**config.mk**
```make
export PLATFORM = ihp-sg13g2
export DESIGN_NAME = multicycle_control_fsm_flat
export DESIGN_NICKNAME = d
export VERILOG_FILES = /design/src/rtl/multicycle_control_fsm_pkg.sv /design/src/rtl/multicycle_control_fsm_if.sv /design/src/rtl/multicycle_control_fsm_alu_control_decode.sv /design/src/rtl/multicycle_control_fsm.sv /design/src/flat_wrapper.sv
export SDC_FILE = /design/constraint.sdc
export NUM_CORES = 1
export LEC_CHECK = 0
export ABC_AREA = 1
export BUFFER_PORTS_ARGS = -buffer_cell sg13g2_buf_4
export CORE_UTILIZATION = 48
export DETAILED_ROUTE_END_ITERATION = 16
export GPL_TIMING_DRIVEN = 0
export PLACE_DENSITY = 0.75
export SYNTH_ARGS = -nofsm -noshare
export SYNTH_HDL_FRONTEND = slang
export SYNTH_SLANG_ARGS = --single-unit
```
**constraint.sdc**
```tcl
create_clock -name clock -period 1.4 [get_ports clock]
set_clock_uncertainty 0.05 [all_clocks]
set_input_delay 0.07 -clock clock [delete_from_list [all_inputs] [get_ports clock]]
set_output_delay 0.07 -clock clock [all_outputs]
set_load 0.02 [all_outputs]
```
**src/rtl/multicycle_control_fsm_pkg.sv**
```systemverilog
// Shared definitions for the multi-cycle MIPS control unit.
// Contents: ALU control codes, opcode/funct constants, the state encoding,
// the packed control-word struct, and an opcode support check.
package multicycle_control_fsm_pkg;

   // ALU control codes driven towards the ALU
   localparam logic [4:0] ALU_AND = 5'b00000;
   localparam logic [4:0] ALU_OR  = 5'b00001;
   localparam logic [4:0] ALU_ADD = 5'b00010;
   localparam logic [4:0] ALU_SUB = 5'b01010;
   localparam logic [4:0] ALU_SLT = 5'b01011;
   localparam logic [4:0] ALU_NOR = 5'b11000;

   // Opcodes, instruction[31:26]
   localparam logic [5:0] OP_RTYPE = 6'h00;
   localparam logic [5:0] OP_J     = 6'h02;
   localparam logic [5:0] OP_BEQ   = 6'h04;
   localparam logic [5:0] OP_ADDI  = 6'h08;
   localparam logic [5:0] OP_LW    = 6'h23;
   localparam logic [5:0] OP_SW    = 6'h2B;

   // R-type funct codes, instruction[5:0]
   localparam logic [5:0] FN_ADD = 6'h20;
   localparam logic [5:0] FN_SUB = 6'h22;
   localparam logic [5:0] FN_AND = 6'h24;
   localparam logic [5:0] FN_OR  = 6'h25;
   localparam logic [5:0] FN_NOR = 6'h27;
   localparam logic [5:0] FN_SLT = 6'h2A;

   // State encoding; values are visible on the debug state output
   typedef enum logic [3:0] {
      S_FETCH     = 4'd0,
      S_DECODE    = 4'd1,
      S_MEM_ADDR  = 4'd2,
      S_MEM_READ  = 4'd3,
      S_MEM_WB    = 4'd4,
      S_MEM_WRITE = 4'd5,
      S_EXECUTE   = 4'd6,
      S_R_WB      = 4'd7,
      S_BRANCH    = 4'd8,
      S_JUMP      = 4'd9,
      S_ADDI_EXEC = 4'd10,
      S_ADDI_WB   = 4'd11
   } state_e;

   // Datapath control word decoded from the current state
   typedef struct packed {
      logic       pcWrite;
      logic       IorD;
      logic       memRead;
      logic       memWrite;
      logic       irWrite;
      logic       regDst;
      logic       memToReg;
      logic       regWrite;
      logic       aluSrcA;
      logic [1:0] aluSrcB;
      logic [1:0] pcSource;
      logic [4:0] aluControl;
      logic       illegalOp;
   } ctrl_t;

   function automatic logic opcode_supported(input logic [5:0] op);
      return (op == OP_RTYPE) || (op == OP_J) || (op == OP_BEQ) ||
             (op == OP_ADDI) || (op == OP_LW) || (op == OP_SW);
   endfunction

endpackage

```
**src/rtl/multicycle_control_fsm_if.sv**
```systemverilog
// Bundle between the control unit and the datapath.
// master: control unit (takes opcode/funct/zero/memReady, drives controls,
//         debug state and retireCount).
// slave : datapath side, opposite directions.
// memReady is a one-cycle completion flag: the control unit holds its memory
// request stable until it samples memReady=1 at a rising clock edge.
interface multicycle_control_fsm_if #(
   parameter int COUNT_WIDTH = 32
);
   logic [5:0]             opcode;
   logic [5:0]             funct;
   logic                   zero;
   logic                   memReady;
   logic                   pcWrite;
   logic                   IorD;
   logic                   memRead;
   logic                   memWrite;
   logic                   irWrite;
   logic                   regDst;
   logic                   memToReg;
   logic                   regWrite;
   logic                   aluSrcA;
   logic [1:0]             aluSrcB;
   logic [1:0]             pcSource;
   logic [4:0]             aluControl;
   logic                   illegalOp;
   logic [3:0]             state;
   logic [COUNT_WIDTH-1:0] retireCount;

   modport master (
      input  opcode, funct, zero, memReady,
      output pcWrite, IorD, memRead, memWrite, irWrite, regDst, memToReg,
             regWrite, aluSrcA, aluSrcB, pcSource, aluControl, illegalOp,
             state, retireCount
   );

   modport slave (
      output opcode, funct, zero, memReady,
      input  pcWrite, IorD, memRead, memWrite, irWrite, regDst, memToReg,
             regWrite, aluSrcA, aluSrcB, pcSource, aluControl, illegalOp,
             state, retireCount
   );
endinterface

```
**src/rtl/multicycle_control_fsm_alu_control_decode.sv**
```systemverilog
// Combinational R-type funct -> ALU control mapping.
// Ports: funct_i (instruction[5:0]), alu_ctl_o (ALU code, ADD when the
// funct is unsupported), valid_o (funct is one of the supported six).
module alu_control_decode
   import multicycle_control_fsm_pkg::*;
(
   input  logic [5:0] funct_i,
   output logic [4:0] alu_ctl_o,
   output logic       valid_o
);

   always_comb begin
      alu_ctl_o = ALU_ADD;
      valid_o   = 1'b1;
      case (funct_i)
         FN_ADD:  alu_ctl_o = ALU_ADD;
         FN_SUB:  alu_ctl_o = ALU_SUB;
         FN_AND:  alu_ctl_o = ALU_AND;
         FN_OR:   alu_ctl_o = ALU_OR;
         FN_NOR:  alu_ctl_o = ALU_NOR;
         FN_SLT:  alu_ctl_o = ALU_SLT;
         default: valid_o   = 1'b0;
      endcase
   end

endmodule

```
**src/rtl/multicycle_control_fsm.sv**
```systemverilog
// Multi-cycle MIPS control unit: fetch/decode/execute/memory/writeback.
// Ports: clock, reset (synchronous, active-high), bus (master modport:
// opcode/funct/zero/memReady in; datapath controls, illegalOp pulse,
// debug state and retireCount out).
// Controls are decoded combinationally from the state register because
// irWrite/pcWrite in FETCH and pcWrite in BRANCH must follow memReady/zero
// in the same cycle.
module multicycle_control_fsm
   import multicycle_control_fsm_pkg::*;
#(
   parameter int COUNT_WIDTH = 32
)
(
   input  logic                     clock,
   input  logic                     reset,
   multicycle_control_fsm_if.master bus
);

   state_e                 state_q, state_d;
   logic [COUNT_WIDTH-1:0] count_q, count_d;
   logic                   retire;
   logic [4:0]             fn_alu;
   logic                   fn_valid;
   ctrl_t                  ctrl;

   alu_control_decode u_alu_dec (
      .funct_i   (bus.funct),
      .alu_ctl_o (fn_alu),
      .valid_o   (fn_valid)
   );

   // Next state and retirement; every unlisted path falls back to FETCH
   always_comb begin
      state_d = S_FETCH;
      retire  = 1'b0;
      case (state_q)
         S_FETCH:  state_d = bus.memReady ? S_DECODE : S_FETCH;
         S_DECODE: begin
            case (bus.opcode)
               OP_RTYPE:     state_d = S_EXECUTE;
               OP_LW, OP_SW: state_d = S_MEM_ADDR;
               OP_BEQ:       state_d = S_BRANCH;
               OP_ADDI:      state_d = S_ADDI_EXEC;
               OP_J:         state_d = S_JUMP;
               default:      state_d = S_FETCH;
            endcase
         end
         S_EXECUTE:   state_d = fn_valid ? S_R_WB : S_FETCH;
         S_MEM_ADDR: begin
            if (bus.opcode == OP_LW)      state_d = S_MEM_READ;
            else if (bus.opcode == OP_SW) state_d = S_MEM_WRITE;
         end
         S_MEM_READ:  state_d = bus.memReady ? S_MEM_WB : S_MEM_READ;
         S_MEM_WRITE: begin
            if (bus.memReady) retire  = 1'b1;
            else              state_d = S_MEM_WRITE;
         end
         S_ADDI_EXEC: state_d = S_ADDI_WB;
         S_R_WB, S_MEM_WB, S_BRANCH, S_JUMP, S_ADDI_WB: retire = 1'b1;
         default:     state_d = S_FETCH;
      endcase
      count_d = retire ? count_q + COUNT_WIDTH'(1) : count_q;
   end

   always_ff @(posedge clock) begin
      if (reset) begin
         state_q <= S_FETCH;
         count_q <= '0;
      end else begin
         state_q <= state_d;
         count_q <= count_d;
      end
   end

   // Control word per state; anything not set here stays 0
   always_comb begin
      ctrl = '0;
      case (state_q)
         S_FETCH: begin
            ctrl.memRead    = 1'b1;
            ctrl.aluSrcB    = 2'd1;
            ctrl.aluControl = ALU_ADD;
            ctrl.irWrite    = bus.memReady;
            ctrl.pcWrite    = bus.memReady;
         end
         S_DECODE: begin
            // Branch target precompute: PC + (imm << 2)
            ctrl.aluSrcB    = 2'd3;
            ctrl.aluControl = ALU_ADD;
            ctrl.illegalOp  = !opcode_supported(bus.opcode);
         end
         S_EXECUTE: begin
            ctrl.aluSrcA    = 1'b1;
            ctrl.aluControl = fn_alu;
            ctrl.illegalOp  = !fn_valid;
         end
         S_R_WB: begin
            ctrl.regDst   = 1'b1;
            ctrl.regWrite = 1'b1;
         end
         S_MEM_ADDR, S_ADDI_EXEC: begin
            ctrl.aluSrcA    = 1'b1;
            ctrl.aluSrcB    = 2'd2;
            ctrl.aluControl = ALU_ADD;
         end
         S_MEM_READ: begin
            ctrl.IorD    = 1'b1;
            ctrl.memRead = 1'b1;
         end
         S_MEM_WB: begin
            ctrl.memToReg = 1'b1;
            ctrl.regWrite = 1'b1;
         end
         S_MEM_WRITE: begin
            ctrl.IorD     = 1'b1;
            ctrl.memWrite = 1'b1;
         end
         S_BRANCH: begin
            ctrl.aluSrcA    = 1'b1;
            ctrl.aluControl = ALU_SUB;
            ctrl.pcSource   = 2'd1;
            ctrl.pcWrite    = bus.zero;
         end
         S_JUMP: begin
            ctrl.pcSource = 2'd2;
            ctrl.pcWrite  = 1'b1;
         end
         S_ADDI_WB:   ctrl.regWrite = 1'b1;
         default:     ctrl = '0;
      endcase
   end

   assign bus.pcWrite     = ctrl.pcWrite;
   assign bus.IorD        = ctrl.IorD;
   assign bus.memRead     = ctrl.memRead;
   assign bus.memWrite    = ctrl.memWrite;
   assign bus.irWrite     = ctrl.irWrite;
   assign bus.regDst      = ctrl.regDst;
   assign bus.memToReg    = ctrl.memToReg;
   assign bus.regWrite    = ctrl.regWrite;
   assign bus.aluSrcA     = ctrl.aluSrcA;
   assign bus.aluSrcB     = ctrl.aluSrcB;
   assign bus.pcSource    = ctrl.pcSource;
   assign bus.aluControl  = ctrl.aluControl;
   assign bus.illegalOp   = ctrl.illegalOp;
   assign bus.state       = state_q;
   assign bus.retireCount = count_q;

endmodule

```
**src/flat_wrapper.sv**
```systemverilog
// flat-port wrapper written by rule: the top's interface ports become plain ports
module multicycle_control_fsm_flat import multicycle_control_fsm_pkg::*;
#(
   parameter int COUNT_WIDTH = 32
)
  (clock, reset, bus_opcode, bus_funct, bus_zero, bus_memReady, bus_pcWrite, bus_IorD, bus_memRead, bus_memWrite, bus_irWrite, bus_regDst, bus_memToReg, bus_regWrite, bus_aluSrcA, bus_aluSrcB, bus_pcSource, bus_aluControl, bus_illegalOp, bus_state, bus_retireCount);
  multicycle_control_fsm_if #(.COUNT_WIDTH(COUNT_WIDTH)) bus_i ();
  input  logic clock;
  input  logic reset;
  input wire logic [$bits(bus_i.opcode)-1:0] bus_opcode;
  input wire logic [$bits(bus_i.funct)-1:0] bus_funct;
  input wire logic [$bits(bus_i.zero)-1:0] bus_zero;
  input wire logic [$bits(bus_i.memReady)-1:0] bus_memReady;
  output wire logic [$bits(bus_i.pcWrite)-1:0] bus_pcWrite;
  output wire logic [$bits(bus_i.IorD)-1:0] bus_IorD;
  output wire logic [$bits(bus_i.memRead)-1:0] bus_memRead;
  output wire logic [$bits(bus_i.memWrite)-1:0] bus_memWrite;
  output wire logic [$bits(bus_i.irWrite)-1:0] bus_irWrite;
  output wire logic [$bits(bus_i.regDst)-1:0] bus_regDst;
  output wire logic [$bits(bus_i.memToReg)-1:0] bus_memToReg;
  output wire logic [$bits(bus_i.regWrite)-1:0] bus_regWrite;
  output wire logic [$bits(bus_i.aluSrcA)-1:0] bus_aluSrcA;
  output wire logic [$bits(bus_i.aluSrcB)-1:0] bus_aluSrcB;
  output wire logic [$bits(bus_i.pcSource)-1:0] bus_pcSource;
  output wire logic [$bits(bus_i.aluControl)-1:0] bus_aluControl;
  output wire logic [$bits(bus_i.illegalOp)-1:0] bus_illegalOp;
  output wire logic [$bits(bus_i.state)-1:0] bus_state;
  output wire logic [$bits(bus_i.retireCount)-1:0] bus_retireCount;
  assign bus_i.opcode = bus_opcode;
  assign bus_i.funct = bus_funct;
  assign bus_i.zero = bus_zero;
  assign bus_i.memReady = bus_memReady;
  assign bus_pcWrite = bus_i.pcWrite;
  assign bus_IorD = bus_i.IorD;
  assign bus_memRead = bus_i.memRead;
  assign bus_memWrite = bus_i.memWrite;
  assign bus_irWrite = bus_i.irWrite;
  assign bus_regDst = bus_i.regDst;
  assign bus_memToReg = bus_i.memToReg;
  assign bus_regWrite = bus_i.regWrite;
  assign bus_aluSrcA = bus_i.aluSrcA;
  assign bus_aluSrcB = bus_i.aluSrcB;
  assign bus_pcSource = bus_i.pcSource;
  assign bus_aluControl = bus_i.aluControl;
  assign bus_illegalOp = bus_i.illegalOp;
  assign bus_state = bus_i.state;
  assign bus_retireCount = bus_i.retireCount;
  multicycle_control_fsm #(.COUNT_WIDTH(COUNT_WIDTH)) u_core (.clock(clock), .reset(reset), .bus(bus_i));
endmodule
```
==> results of run 1 <==
worst max-delay path, stage by stage (launching register included):
cell             delay [ns]
sg13g2_dfrbpq_2        0.21
sg13g2_buf_1           0.09
sg13g2_nand2_2         0.06
sg13g2_nor2_2          0.08
sg13g2_inv_1           0.07
sg13g2_nand3_1         0.09
sg13g2_nand2b_2        0.08
sg13g2_nor2_2          0.09
sg13g2_buf_2           0.09
sg13g2_nand2_2         0.05
sg13g2_nor2_2          0.10
sg13g2_nand4_1         0.17
sg13g2_o21ai_1         0.14
sg13g2_nor2b_1         0.05
path summary, 6_finish.rpt:
| path | endpoint | slack (ns) | cells past startpoint |
|---|---|---|---|
| max | u_core.bus.retireCount[29] | -0.13 | 13 |
| min | u_core.bus.retireCount[5] | 0.03 | 2 |
| max reg2reg | u_core.bus.retireCount[29] | -0.13 | 13 |
| min reg2reg | u_core.bus.retireCount[20] | 0.26 | 2 |
metal layers:
| layer | GRT usage | vias to the layer above |
|---|---|---|
| Metal2 | 0.2377 | 1057 |
| Metal1 | - | 1308 |
| Metal3 | 0.1103 | 64 |
| Metal4 | 0.0003044 | 4 |
| Metal5 | 0 | - |
per-stage QoR:
stage	utilization	hold WS, ns	setup TNS, ns	worst slack, ns	power [W]
6_report	0.7635	0.03239	-1.038	-0.1331	0.002025
3_3_place_gp	0.6615	0.2481	-3.814	-0.3577	0.001513
3_5_place_dp	0.6661	0.2525	-6.658	-0.5278	0.001518
2_1_floorplan	-	0.1834	-1.203	-0.1675	0.001463
4_1_cts	0.7389	0.01798	-0.7283	-0.08883	0.002038
5_1_grt	0.7635	0.02847	-4.049	-0.2626	0.002094
logic make-up after synthesis:
group | count (synthesis) | share of synthesized area
compound gates | 27 | 0.06672
flops | 36 | 0.4504
xor+xnor | 1 | 0.003707
buf+inv | 53 | 0.07739
simple gates | 184 | 0.3981
other cells | 2 | 0.003707
where the power goes:
group / internal [W] / switching, W
logic: 0.0000506 / 0.0000669
clock network: 0.000268 / 0.000245
registers: 0.00139 / 0.00000135
sequential cells by signal, indices dropped and copies added (netlist names):
signal	count
u_core.bus.retireCount	32
u_core.bus.state	4
cell usage in the layout (no fill, tap or decap), types with 2 or more instances in the layout:
cell	count
sg13g2_nor2b_1	9
sg13g2_dfrbpq_2	14
sg13g2_nor3_2	10
sg13g2_buf_1	46
sg13g2_buf_2	9
sg13g2_nand2_2	11
sg13g2_nor4_1	3
sg13g2_nand2b_1	4
sg13g2_a221oi_1	2
sg13g2_inv_2	8
sg13g2_nand4_1	8
sg13g2_dfrbpq_1	22
sg13g2_nor2_2	12
sg13g2_and3_1	2
sg13g2_and2_1	8
sg13g2_buf_8	2
sg13g2_inv_4	3
sg13g2_nor2_1	40
sg13g2_buf_4	77
sg13g2_a21oi_1	10
sg13g2_nor4_2	2
sg13g2_nand3_1	15
sg13g2_o21ai_1	9
sg13g2_nand2_1	38
sg13g2_inv_1	42
sg13g2_tiehi	36
sg13g2_a21oi_2	4
sg13g2_nor3_1	20
Yosys cell counts:
library cell	instances
sg13g2_a21o_1	1
sg13g2_a21oi_1	14
sg13g2_a221oi_1	2
sg13g2_a22oi_1	1
sg13g2_and2_1	8
sg13g2_and3_1	2
sg13g2_buf_1	4
sg13g2_dfrbpq_1	36
sg13g2_inv_1	47
sg13g2_inv_2	1
sg13g2_inv_4	1
sg13g2_nand2_1	46
sg13g2_nand2_2	3
sg13g2_nand2b_1	4
sg13g2_nand2b_2	1
sg13g2_nand3_1	15
sg13g2_nand4_1	8
sg13g2_nor2_1	47
sg13g2_nor2_2	5
sg13g2_nor2b_1	10
sg13g2_nor3_1	29
sg13g2_nor3_2	1
sg13g2_nor4_1	5
sg13g2_o21ai_1	9
sg13g2_tiehi	1
sg13g2_tielo	1
sg13g2_xor2_1	1
layout make-up:
| cell class | instances | area (um^2) |
|---|---|---|
| clock inverter | 4 | 21.77 |
| fill | 380 | 1845 |
| clock buffer | 12 | 152.4 |
| inverter | 49 | 297.6 |
| sequential | 36 | 1789 |
| buffer | 4 | 29.03 |
| tie | 37 | 268.5 |
| multi-input combinational | 212 | 2001 |
| timing repair buffer | 118 | 1399 |
timing repair:
item	CTS	global route
pin swaps	21	26
gates resized for setup	36	30
setup endpoints to repair	31	40
setup buffers	34	18
==> impl_metrics.py, run 1 <==
metrics = {
    "worst_setup_path": {
        "start_point_of_the_critical_path": "u_core.bus.state[3]",
        "criticalPathCategory": "flip-flop to flip-flop",
        "crit_required_ns": 1.45,
        "critPathArrivalTime_ns": 1.58,
        "critPathLaunchType": "flip-flop",
        "critical_path.reg2reg.startpoint": "u_core.bus.state[3]",
        "worst_setup_path_end_kind": "flip-flop",
        "critical_path.max_fanout": 4,
    },
    "placed_design": {
        "place.detailed.hpwl_um": 7130,
        "place_inst": 411,
        "place_congestion": 0.5068,
        "detailed_place.area_um2": 5198,
        "port-buffer-count": 68,
    },
    "cts": {
        "clock_latency_ns": 0.22,
        "clockRootBuffer": "sg13g2_buf_4",
        "cts.clk_slew.worst_paths_ns": 0.04,
        "cts_hold_buf": 0,
        "tritoncts": "built",
        "ctsLongestPathBuffers": 2,
        "cts-buffers-inserted": 9,
        "clock_tree.htree_level_count": 3,
        "clock_sink_count": 36,
    },
    "min_path": {
        "min-delay-path-class": "input port to flip-flop",
        "min-delay-start": "reset",
    },
    "synthesis": {
        "synthCells": 303,
        "synth.cell_area_um2": 3915,
        "yosysUniqueCellTypes": 27,
        "sequential_area_share_after_synthesis": 0.4504,
        "yosys_warnings": 1,
        "synth-seq-cells": 36,
        "post-synth-top-area-fraction": 0.4504,
        "synth_largest_area_cell": "sg13g2_dfrbpq_1",
        "synth.avg_cell_area_um2": 12.92,
        "synth.top_cells.by_area": "sg13g2_dfrbpq_1, sg13g2_nor2_1, sg13g2_nand2_1, sg13g2_nor3_1, sg13g2_inv_1",
    },
    "timing": {
        "maxSlewHeadroom": 0.9083,
        "fin_crit_ns": 1.533,
        "fmax_mhz": 652.3,
        "number_of_max_fanout_violations_in_the_final_report": 0,
        "drv_slew": 0,
        "report.final.hold_viol_count": 0,
        "worstMarginPinSlew_ns": 0.2300,
        "timing.final.ws_setup_ns": -0.1331,
        "period_share": 1.095,
        "setup_violations": 15,
        "grt_setup_unrepaired": "yes",
    },
    "job": {
        "max_cap_viol_count": 0,
    },
    "route": {
        "routed_via_density": 5.155,
        "metal2_length_um": 5456,
        "dr_drc_count": 0,
        "dr.max_layer_used": "Metal5",
        "metal3_wirelength_um": 3445,
        "1st_pass_router_iterations": 4,
        "route.detailed.wl_per_inst_um": 19.73,
        "wl_metal4_um": 351,
        "routed-via-count": 2433,
        "remaining_antenna_violation_count": 0,
        "drt_iter0_drc": 143,
        "wl_um": 9314,
    },
    "die": {
        "starting_utilization_of_the_core_area": 0.5017,
        "die_h_um": 125.3,
        "die-width_um": 125.3,
        "placement_rows": 23,
        "die_area_um2": 15700,
        "core_area_um2": 7804,
        "io_pins": 71,
        "taps": 0,
    },
    "global_route": {
        "total_global_routing_overflow": 0,
        "globalRouteTotalUtil": 0.08282,
        "grt_first_pass_wirelength_um": 14840,
        "grt_start_max_net_pins": 9,
        "grt_antenna_before_repair": 0,
        "first_global_vias": 2377,
    },
    "final_layout": {
        "area_delta_synth_final_pct": 52.18,
        "n_antenna_cell": 0,
        "drive_above_1_share": 0.3263,
        "finish.cell_count_without_fillers": 472,
        "finish.net_count": 483,
        "post-route-cell-area_um2": 5958,
    },
    "pwr": {
        "cellPowerDensity_nw_per_um2": 339.8,
        "peakVddDrop_mv": 2.631,
        "static-leakage-power_nw": 152.4,
    },
    "outcome": {
        "run_status": "finished, violations left",
        "failed_checks": "negative setup slack",
    },
}
Power figures use the tool's default switching activity.
==> run 2: changes to the inputs <==
- CORE_MARGIN: unset -> 25
==> impl_metrics.py, run 2 (synthesis results as in run 1) <==
metrics = {
    "worst_setup_path": {
        "rrSetupSlack_ns": -0.12,
        "worst_r2r_endpoint": "u_core.bus.retireCount[18]",
        "cp-endpoint": "u_core.bus.retireCount[18]",
        "critPathArrivalTime_ns": 1.57,
        "critical_path.max_fanout": 4,
        "cp_delay_by_family_top": "simple AND/OR/NAND/NOR gates",
        "critical_path.reg2reg.startpoint": "u_core.bus.state[3]",
        "delay_of_the_slowest_cell_on_the_worst_path_ns": 0.20,
        "crit_required_ns": 1.45,
        "criticalPathCategory": "flip-flop to flip-flop",
        "critPathLaunchType": "flip-flop",
        "worst_path_max_delay_cell": "sg13g2_dfrbpq_2",
        "worst_path_most_repeated_cell": "sg13g2_nor2_2",
        "timing.critical_path.depth": 15,
        "worst_setup_path_end_kind": "flip-flop",
        "cp_cell_sequence": "inv_4 > nand2_2 > nor2_2 > inv_2 > nor2_2 > nand2_2 > nand3_1 > nand2b_2 > nor2_2 > buf_8 > nand4_1 > nor2_2 > buf_2 > and2_1 > nor3_2",
        "start_point_of_the_critical_path": "u_core.bus.state[3]",
        "timing.reg2reg.worst_path_depth": 15,
        "path_buf_inv": 4,
    },
    "cts": {
        "cts.clk_slew.worst_paths_ns": 0.04,
        "clock_tree.htree_level_count": 3,
        "tritoncts": "built",
        "cts_hold_buf": 0,
        "clock_sink_count": 36,
        "clock_latency_ns": 0.23,
        "clockRootBuffer": "sg13g2_buf_4",
        "ctsLongestPathBuffers": 2,
        "cts-buffers-inserted": 9,
    },
    "pwr": {
        "static-leakage-power_nw": 154.7,
        "finalPower_w": 0.002025,
        "cellPowerDensity_nw_per_um2": 332.1,
        "peakVddDrop_mv": 4.336,
    },
    "die": {
        "core_area_um2": 7804,
        "io_pins": 71,
        "taps": 0,
        "die_area_um2": 19690,
        "die-width_um": 140.3,
        "starting_utilization_of_the_core_area": 0.5017,
        "placement_rows": 23,
        "die_h_um": 140.3,
    },
    "placed_design": {
        "place_congestion": 0.5101,
        "port-buffer-count": 68,
        "place.detailed.hpwl_um": 7242,
        "place_inst": 411,
        "detailed_place.area_um2": 5198,
    },
    "timing": {
        "period_share": 1.085,
        "setup_violations": 16,
        "drv_slew": 0,
        "worstMarginPinSlew_ns": 0.2177,
        "report.final.hold_viol_count": 0,
        "maxSlewHeadroom": 0.9132,
        "number_of_max_fanout_violations_in_the_final_report": 0,
        "fmax_mhz": 658.5,
        "grt_setup_unrepaired": "yes",
        "finalSetupTns_ns": -1.089,
        "timing.final.ws_setup_ns": -0.1186,
        "fin_crit_ns": 1.519,
    },
    "route": {
        "metal2_length_um": 5819,
        "routed_via_density": 5.131,
        "route.detailed.wl_per_inst_um": 21.05,
        "wl_metal4_um": 388,
        "1st_pass_router_iterations": 4,
        "routed-via-count": 2427,
        "metal3_wirelength_um": 3752,
        "dr_drc_count": 0,
        "remaining_antenna_violation_count": 0,
        "drt_iter0_drc": 200,
        "wl_um": 9959,
    },
    "final_layout": {
        "drive_above_1_share": 0.3742,
        "fillers": 331,
        "post-route-cell-area_um2": 6096,
        "final_cell_mix": "sg13g2_buf_4, sg13g2_buf_1, sg13g2_inv_1",
        "final_common_cell": "sg13g2_buf_4",
        "largest_reg_flops": 32,
        "final_util": 0.7812,
        "finish.net_count": 484,
        "finish.cell_count_without_fillers": 473,
        "area_delta_synth_final_pct": 55.70,
        "n_antenna_cell": 0,
    },
    "global_route": {
        "grt_util_metal3": 0.09405,
        "grt_antenna_before_repair": 0,
        "gr-max-usage-layer": "Metal2",
        "global_route.usage.metal4": 0.0009416,
        "globalRouteTotalUtil": 0.06802,
        "groute.layer.metal2.usage": 0.1886,
        "total_global_routing_overflow": 0,
        "grt_start_max_net_pins": 9,
        "first_global_vias": 2386,
        "grt_first_pass_wirelength_um": 14960,
    },
    "outcome": {
        "failed_checks": "negative setup slack",
        "run_status": "finished, violations left",
    },
    "min_path": {
        "min-delay-start": "reset",
        "min-delay-path-class": "input port to flip-flop",
    },
    "job": {
        "max_cap_viol_count": 0,
    },
}
run 2: changes by cell type in the layout (fill, tap and decap cells not counted), sizes merged:
cell	previous run	this run
buf	134	135
run 2: metrics by stage:
step	worst slack, ns	hold WS [ns]
2_1_floorplan	-0.1675	0.1834
3_3_place_gp	-0.3572	0.2462
3_5_place_dp	-0.5206	0.2502
4_1_cts	-0.07568	0.01176
5_1_grt	-0.2490	0.02804
6_report	-0.1186	0.02658
run 2: power by group:
part           internal, W  switching (W)  total [W]
sequential         0.00139     0.00000146    0.00139
combinational    0.0000519      0.0000675   0.000120
clock             0.000268       0.000243   0.000511
total              0.00171       0.000312    0.00202
run 2: layer usage:
metal / up-vias / part of all wire
Metal5: - / 0
Metal1: 1308 / -
Metal4: 0 / 0.039
Metal3: 70 / 0.38
Metal2: 1049 / 0.58
run 2: repair_timing:
action,CTS,global route
setup endpoints to repair,31,40
setup buffers,34,24
pin swaps,21,29
resized for setup,36,57
run 2: how the worst min path moves through the flow:
stage	end	cells past startpoint	slack, ns
after global routing	u_core.bus.retireCount[5]	2	0.03
final	u_core.bus.retireCount[5]	2	0.03
after CTS	u_core.bus.retireCount[6]	2	0.01
after floorplan	u_core.bus.state[2]	2	0.18
after global placement	u_core.bus.retireCount[5]	2	0.25
after detailed placement	u_core.bus.retireCount[6]	2	0.25
run 2: cell type report:
| class | count | area (um^2) | area share |
|---|---|---|---|
| Multi-Input combinational cell | 212 | 2085 | 0.3420 |
| Sequential cell | 36 | 1785 | 0.2929 |
| Timing Repair Buffer | 119 | 1455 | 0.2387 |
| Inverter | 49 | 299.4 | 0.04911 |
| Tie cell | 37 | 268.5 | 0.04405 |
| Clock buffer | 12 | 152.4 | 0.02500 |
| Buffer | 4 | 29.03 | 0.004762 |
| Clock inverter | 4 | 21.77 | 0.003571 |
